`config.mk`:
```
export PLATFORM = asap7
export DESIGN_NAME = vga_frame_commit
export DESIGN_NICKNAME = d
export VERILOG_FILES = /design/src/rtl/vga_frame_commit_pkg.sv /design/src/rtl/vga_frame_commit_vs_edge_sync.sv /design/src/rtl/vga_frame_commit.sv
export SDC_FILE = /design/constraint.sdc
export NUM_CORES = 1
export LEC_CHECK = 0
export BUFFER_PORTS_ARGS = -buffer_cell BUFx2_ASAP7_75t_R
export CORE_MARGIN = 1
export CORE_UTILIZATION = 50
export CORNER = WC
export CTS_CLUSTER_DIAMETER = 25
export DETAILED_ROUTE_END_ITERATION = 6
export PLACE_DENSITY = 0.69
export SLEW_MARGIN = 20
export SYNTH_ARGS = -nofsm -noshare
export SYNTH_HDL_FRONTEND = slang
export SYNTH_SLANG_ARGS = --single-unit
export TNS_END_PERCENT = 30
```
`constraint.sdc`:
```
# times in ps, capacitances in fF
create_clock -name clock -period 698 [get_ports clock]
set_input_delay 34.9 -clock clock [delete_from_list [all_inputs] [get_ports clock]]
set_output_delay 34.9 -clock clock [all_outputs]
set_load 10 [all_outputs]
```
`src/rtl/vga_frame_commit_pkg.sv`:
```
// Shared constants, FSM encoding and helpers for the VGA tear-free commit block.
package vga_frame_commit_pkg;

    // Default word address of shadow word 0; the block decodes ten words from here.
    localparam logic [12:0] BASE_DEFAULT = 13'h1000;
    localparam logic [12:0] NUM_WORDS    = 13'd10;

    // Register offsets relative to BASE.
    localparam logic [3:0] OFF_CTRL   = 4'd8;
    localparam logic [3:0] OFF_STATUS = 4'd9;

    // CTRL write bits.
    localparam int unsigned CTRL_ARM_BIT   = 0;
    localparam int unsigned CTRL_FORCE_BIT = 1;

    typedef enum logic [1:0] {
        ST_IDLE   = 2'd0,
        ST_ARMED  = 2'd1,
        ST_COMMIT = 2'd2
    } state_e;

    // STATUS word: frame count in the top half, armed flag and dirty bits at the bottom.
    function automatic logic [31:0] status_word(input logic [15:0] fc,
                                                input logic        armed,
                                                input logic [1:0]  dirty);
        return {fc, 13'b0, armed, dirty};
    endfunction

    // CTRL readback only exposes the armed flag in bit 1.
    function automatic logic [31:0] ctrl_word(input logic armed);
        return {30'b0, armed, 1'b0};
    endfunction

endpackage

```
`src/rtl/vga_frame_commit_vs_edge_sync.sv`:
```
// Brings the asynchronous active-low VGA vertical sync into the processor clock
// domain and flags its falling edge (start of vertical sync) for one cycle.
module vs_edge_sync (
    input  logic clk_i,
    input  logic rst_ni,
    input  logic vs_i,
    output logic vs_fall_o
);

    logic s1_q;
    logic s2_q;
    logic s3_q;

    // Two-flop synchronizer plus one history flop for edge detection.
    always_ff @(posedge clk_i or negedge rst_ni) begin
        if (!rst_ni) begin
            s1_q <= 1'b0;
            s2_q <= 1'b0;
            s3_q <= 1'b0;
        end else begin
            s1_q <= vs_i;
            s2_q <= s1_q;
            s3_q <= s2_q;
        end
    end

    // High-to-low transition of the synchronized VS.
    always_comb begin
        vs_fall_o = s3_q & ~s2_q;
    end

endmodule

```
`src/rtl/vga_frame_commit.sv`:
```
// Tear-free update scheduler: processor stores land in shadow registers, which are
// copied onto the live p1VGA/p2VGA buses only at the start of vertical sync (when
// armed) or immediately on a force write.
module vga_frame_commit
    import vga_frame_commit_pkg::*;
#(
    parameter logic [12:0] BASE    = BASE_DEFAULT,
    parameter int          FRAME_W = 16
) (
    input  logic               clock,
    input  logic               reset_n,
    input  logic [12:0]        address,
    input  logic [31:0]        data_in,
    input  logic               wren,
    input  logic               vga_vs,
    output logic               hit,
    output logic [31:0]        data_out,
    output logic [127:0]       p1VGA,
    output logic [127:0]       p2VGA,
    output logic               frame_done,
    output logic [FRAME_W-1:0] frame_count
);

    state_e               state_q, state_d;
    logic [1:0][127:0]    shadow_q, shadow_d;
    logic [127:0]         p1_q, p1_d;
    logic [127:0]         p2_q, p2_d;
    logic [1:0]           dirty_q, dirty_d;
    logic                 frame_done_q, frame_done_d;
    logic [FRAME_W-1:0]   frame_count_q, frame_count_d;

    logic [12:0]          offset_s;
    logic [3:0]           off4_s;
    logic                 hit_s;
    logic                 shadow_wr_s;
    logic                 ctrl_wr_s;
    logic                 arm_wr_s;
    logic                 force_wr_s;
    logic                 vs_fall_s;
    logic                 armed_s;

    vs_edge_sync u_vs_sync (
        .clk_i     (clock),
        .rst_ni    (reset_n),
        .vs_i      (vga_vs),
        .vs_fall_o (vs_fall_s)
    );

    // Address decode; addresses below BASE wrap to large offsets and miss.
    always_comb begin
        offset_s    = address - BASE;
        off4_s      = offset_s[3:0];
        hit_s       = (offset_s < NUM_WORDS);
        shadow_wr_s = wren & hit_s & (off4_s < OFF_CTRL);
        ctrl_wr_s   = wren & hit_s & (off4_s == OFF_CTRL);
        arm_wr_s    = ctrl_wr_s & data_in[CTRL_ARM_BIT];
        force_wr_s  = ctrl_wr_s & data_in[CTRL_FORCE_BIT];
        armed_s     = (state_q == ST_ARMED);
    end

    // Next-state logic for shadows, dirty flags, live buses, frame counter and FSM.
    always_comb begin
        shadow_d      = shadow_q;
        dirty_d       = dirty_q;
        p1_d          = p1_q;
        p2_d          = p2_q;
        frame_done_d  = 1'b0;
        frame_count_d = frame_count_q;
        state_d       = state_q;

        if (vs_fall_s) begin
            frame_count_d = frame_count_q + FRAME_W'(1);
        end else begin
            frame_count_d = frame_count_q;
        end

        // Commit reads the pre-write shadow; a same-cycle store re-dirties below.
        if (state_q == ST_COMMIT) begin
            if (dirty_q[0]) begin
                p1_d = shadow_q[0];
            end else begin
                p1_d = p1_q;
            end
            if (dirty_q[1]) begin
                p2_d = shadow_q[1];
            end else begin
                p2_d = p2_q;
            end
            dirty_d      = 2'b00;
            frame_done_d = 1'b1;
        end else begin
            frame_done_d = 1'b0;
        end

        if (shadow_wr_s) begin
            shadow_d[off4_s[2]][{off4_s[1:0], 5'b00000} +: 32] = data_in;
            dirty_d[off4_s[2]] = 1'b1;
        end else begin
            dirty_d = dirty_d;
        end

        case (state_q)
            ST_IDLE: begin
                if (force_wr_s) begin
                    state_d = ST_COMMIT;
                end else if (arm_wr_s) begin
                    state_d = ST_ARMED;
                end else begin
                    state_d = ST_IDLE;
                end
            end
            ST_ARMED: begin
                if (force_wr_s || vs_fall_s) begin
                    state_d = ST_COMMIT;
                end else begin
                    state_d = ST_ARMED;
                end
            end
            ST_COMMIT: begin
                if (arm_wr_s) begin
                    state_d = ST_ARMED;
                end else begin
                    state_d = ST_IDLE;
                end
            end
            default: begin
                state_d = ST_IDLE;
            end
        endcase
    end

    // State registers with asynchronous clear.
    always_ff @(posedge clock or negedge reset_n) begin
        if (!reset_n) begin
            state_q       <= ST_IDLE;
            shadow_q      <= '0;
            p1_q          <= '0;
            p2_q          <= '0;
            dirty_q       <= 2'b00;
            frame_done_q  <= 1'b0;
            frame_count_q <= '0;
        end else begin
            state_q       <= state_d;
            shadow_q      <= shadow_d;
            p1_q          <= p1_d;
            p2_q          <= p2_d;
            dirty_q       <= dirty_d;
            frame_done_q  <= frame_done_d;
            frame_count_q <= frame_count_d;
        end
    end

    // Combinational readback mux; misses return zero.
    always_comb begin
        data_out = 32'h0;
        if (hit_s) begin
            if (off4_s < OFF_CTRL) begin
                data_out = shadow_q[off4_s[2]][{off4_s[1:0], 5'b00000} +: 32];
            end else if (off4_s == OFF_CTRL) begin
                data_out = ctrl_word(armed_s);
            end else begin
                data_out = status_word(16'(frame_count_q), armed_s, dirty_q);
            end
        end else begin
            data_out = 32'h0;
        end
    end

    // Output drive from registers (hit is the only decode-level output).
    always_comb begin
        hit         = hit_s;
        p1VGA       = p1_q;
        p2VGA       = p2_q;
        frame_done  = frame_done_q;
        frame_count = frame_count_q;
    end

endmodule

```
==> Flow_metrics.wiki <==
{| class="wikitable"
! Metric !! Value
|-
| Result of the run || completed
|-
| Port buffer count || between 300 and 400
|-
| Category of the worst setup path capture point || output port
|-
| Reported leakage power || approximately 4600 nW
|-
| Yosys top cell area share || 0.5251
|-
| Slowest cell delay on critical path || 139 ps
|-
| Fraction of synthesized cell area in xor and xnor cells || 0.005426
|-
| Kind of critical path || primary input to output port
|-
| Weighted congestion at the end of routability-driven global placement || 0.6324
|-
| Maximum level of the CTS H-tree || 1
|-
| DRC || 0
|-
| Initial core utilization || 0.5062
|-
| Pin count of the biggest net entering global routing || 129
|-
| Sequential cell area fraction in the yosys report || 0.5251
|-
| Worst-case clock skew || 15.81 ps
|-
| Ranking of synthesized cells by area || DFFASRHQNx1_ASAP7_75t_R, OA21x2_ASAP7_75t_R, NAND2x1_ASAP7_75t_R
|-
| Core Rows || 102
|-
| Path class of the lowest-slack min-delay path || primary input to asynchronous set/reset pin
|-
| Worst flop-to-flop path endpoint || p2VGA[10]
|-
| Routed length on M3 || 5891 um
|-
| DRT iter0 DRCs || between 900 and 1,000
|-
| Detailed-placement wirelength estimate || 7865 um
|-
| Synth Flop Type || DFFASRHQNx1_ASAP7_75t_R
|-
| Hold violation total from the final report || 0
|-
| Share of synthesized cell area in and, or, nand and nor gates || 0.1517
|-
| TritonCTS Sinks || around 540
|-
| Drt total wl || 10,880 um
|-
| Worst hold slack || 0.4712 ps
|-
| M4 WL post-DR || 1257 um
|-
| Sum of negative setup slack || 0 ps
|-
| Die Footprint || approximately 890 um2
|-
| Cells traversed along the worst timing path || BUFx8 -> BUFx2 -> NAND2x1 -> OA211x2 -> OR3x1 -> OA211x2 -> BUFx2
|-
| Setup repair bufs after CTS || 0
|-
| Final ANT Viol Nets || 0
|-
| Transition time at the pin with the least slew margin || 257.4 ps
|-
| Gate Count Post-Synth || 2,680
|-
| First-pass GRT wire length || 15,690 um
|-
| Number of buffers added by the clock tree synthesis step || 30
|-
| Slew Limit Fails || 0
|-
| Syn Area/Cell || 0.1444 um2
|-
| FMAX || 1719 MHz
|-
| Post-synthesis compound-gate area fraction || 0.2181
|-
| Worst slew margin relative to its limit || 0.1957
|-
| Post-synthesis instance area || slightly below 400 um2
|-
| Maximum number of buffers from clock root to sink || 3
|-
| Endpoint arrival time on the critical path || between 500 and 600 ps
|-
| Skew-Pair Late Insertion Delay || 151 ps
|-
| Crit path max-delay cell type || BUFx2_ASAP7_75t_R
|-
| Beginning of the worst register-to-register path || state_q[1]
|-
| Residual overflow from global routing || 0
|-
| Count of yosys warnings during synthesis || 1
|-
| Clock input transition at the sequential cells of the worst setup and hold paths || 27 ps
|-
| Critical path peak fanout || 65
|-
| Die Wd || 29.82 um
|-
| Flop-to-flop setup slack || 184 ps
|-
| Clock tree root buffer cell || BUFx8_ASAP7_75t_R
|-
| Final setup violation count || 0
|-
| Max_cap viols || 0
|-
| FFs w/ async S/R, synth || 1.000
|-
| Total design power || 1.816 mW
|-
| Setup slack after layout || 116.4 ps
|-
| CP startpoint kind || primary input
|-
| Floorplan Core Area || 764.4 um2
|-
| TritonRoute pass-1 iters || 4
|-
| FF-to-FF path depth || 4
|-
| Commonest cells in the netlist || DFFASRHQNx1_ASAP7_75t_R, INVx1_ASAP7_75t_R, NAND2x1_ASAP7_75t_R
|-
| Share of cells above drive strength 1 || 0.3158
|-
| Total vias in the final route || just under 30,000
|-
| Area share of fa/ha/maj cells after synthesis || 0
|-
| Distinct cells, synth || 35
|-
| CTS tree || built
|-
| Most common cell in the synthesized netlist || DFFASRHQNx1_ASAP7_75t_R
|-
| Final Cycle Share || 0.8332
|-
| I/O pin cnt || 355
|-
| Routed len/inst || 2.826 um
|-
| Minimum period implied by the final worst setup slack || 581.6 ps
|-
| Number of global-route vias before repair || 25,480
|-
| Total power divided by cell area || 3982 nW/um2
|-
| Final #Nets || ~3,600
|-
| Overall fraction of global-route tracks in use || 0.1424
|-
| Number of vias per cell after detailed routing || 7.526
|-
| Largest voltage drop on the vdd net || 0.002155 V
|-
| RSZ-0062 raised after global routing || false
|-
| Antenna Diode Count || 0
|-
| Wire length on M2 || 3163 um
|-
| Required time worst endpoint || between 600 and 700 ps
|-
| Number of buffers added to fix hold violations after cts || 145
|-
| Layout area overhead || 17.87%
|-
| Post-synth top area cell || DFFASRHQNx1_ASAP7_75t_R
|-
| Die boundary height || 29.82 um
|-
| Combinational family with the most area after synthesis || compound AO/OA/AOI/OAI gates
|-
| Setup slack after placement || 143.8 ps
|-
| Number of register bits inferred by synthesis || about 540
|}
==> final cells by class <==
type / count / area (um2)
inverter: 445 / 19.60
multi-input combinational: 1467 / 145.2
sequential: 536 / 203.2
fill: 4068 / 308.3
timing repair buffer: 555 / 44.26
clock buffer: 48 / 12.35
tap: 256 / 7.465
tie: 536 / 23.44
clock inverter: 7 / 0.6124
==> state kept, by name, summed over array words and instances (netlist names) <==
name	flops
u_vs_sync.s2_q	1
dirty_q	2
frame_count	16
shadow_q	256
u_vs_sync.s1_q	1
u_vs_sync.s3_q	1
p2VGA	128
frame_done	1
p1VGA	128
state_q	2
==> worst max-delay path by stage <==
| stage | slack [ps] | start | end |
|---|---|---|---|
| after floorplan | 269 | frame_count[3] | frame_count[15] |
| after global placement | 150 | address[0] | data_out[31] |
| after detailed placement | 144 | address[0] | data_out[31] |
| after CTS | 123 | shadow_q[130] | data_out[2] |
| after global routing | 115 | address[0] | data_out[31] |
| final | 116 | address[2] | data_out[10] |
==> cell families after synthesis <==
logic type,count (synthesis)
compound gates,801
buf+inv,676
simple gates,653
flops,536
xor+xnor,13
other cells,1
==> routing by layer <==
| layer | vias to the layer above | GRT usage | share of wire |
|---|---|---|---|
| M4 | 399 | 0.03101 | 0.12 |
| M2 | 16250 | 0.2922 | 0.29 |
| M3 | 2402 | 0.3266 | 0.54 |
| M5 | 2 | 0.04245 | 0.052 |
| M6 | 0 | 0 | 0 |
| M1 | 9922 | - | - |
| M7 | - | 0 | 0 |
==> critical path, delay by kind of cell <==
family / cells / cell delay (ps)
compound gates: 2 / 122
buf+inv: 3 / 242
simple gates: 2 / 79
==> where the power goes <==
part / internal [mW] / switching [mW]
sequential: 0.641 / 0.0258
combinational: 0.167 / 0.434
clock: 0.294 / 0.250
==> metrics by stage <==
step | cells | utilization | instance area (um2)
3_5_place_dp | 3638 | 0.5614 | 429.2
3_3_place_gp | 3638 | 0.5614 | 429.2
4_1_cts | 3838 | 0.5924 | 452.8
2_1_floorplan | 3215 | - | 410.3
5_1_grt | 3850 | 0.5967 | 456.1
6_report | 3850 | 0.5967 | 456.1
==> placed cells by master (no fill, tap or decap), types with 2 or more instances in the layout <==
cell,n
TIEHIx1_ASAP7_75t_R,536
INVx4_ASAP7_75t_R,5
OR2x2_ASAP7_75t_R,2
OR4x1_ASAP7_75t_R,37
BUFx2_ASAP7_75t_R,515
BUFx8_ASAP7_75t_R,14
INVx1_ASAP7_75t_R,442
BUFx4_ASAP7_75t_R,2
AND2x2_ASAP7_75t_R,9
BUFx5_ASAP7_75t_R,12
INVx2_ASAP7_75t_R,2
NOR2x1_ASAP7_75t_R,19
DFFASRHQNx1_ASAP7_75t_R,536
NAND2x1_ASAP7_75t_R,378
OA211x2_ASAP7_75t_R,127
OA21x2_ASAP7_75t_R,363
AO21x1_ASAP7_75t_R,133
BUFx6f_ASAP7_75t_R,6
AND3x1_ASAP7_75t_R,123
AND5x1_ASAP7_75t_R,5
XNOR2x2_ASAP7_75t_R,12
OR3x2_ASAP7_75t_R,2
OR3x1_ASAP7_75t_R,57
OR5x1_ASAP7_75t_R,7
BUFx16f_ASAP7_75t_R,33
BUFx3_ASAP7_75t_R,9
AOI21x1_ASAP7_75t_R,121
BUFx10_ASAP7_75t_R,9
OR5x2_ASAP7_75t_R,5
AO32x1_ASAP7_75t_R,17
OAI21x1_ASAP7_75t_R,36
OAI22x1_ASAP7_75t_R,2
AND4x1_ASAP7_75t_R,6
(Power assumes the default switching activity.)
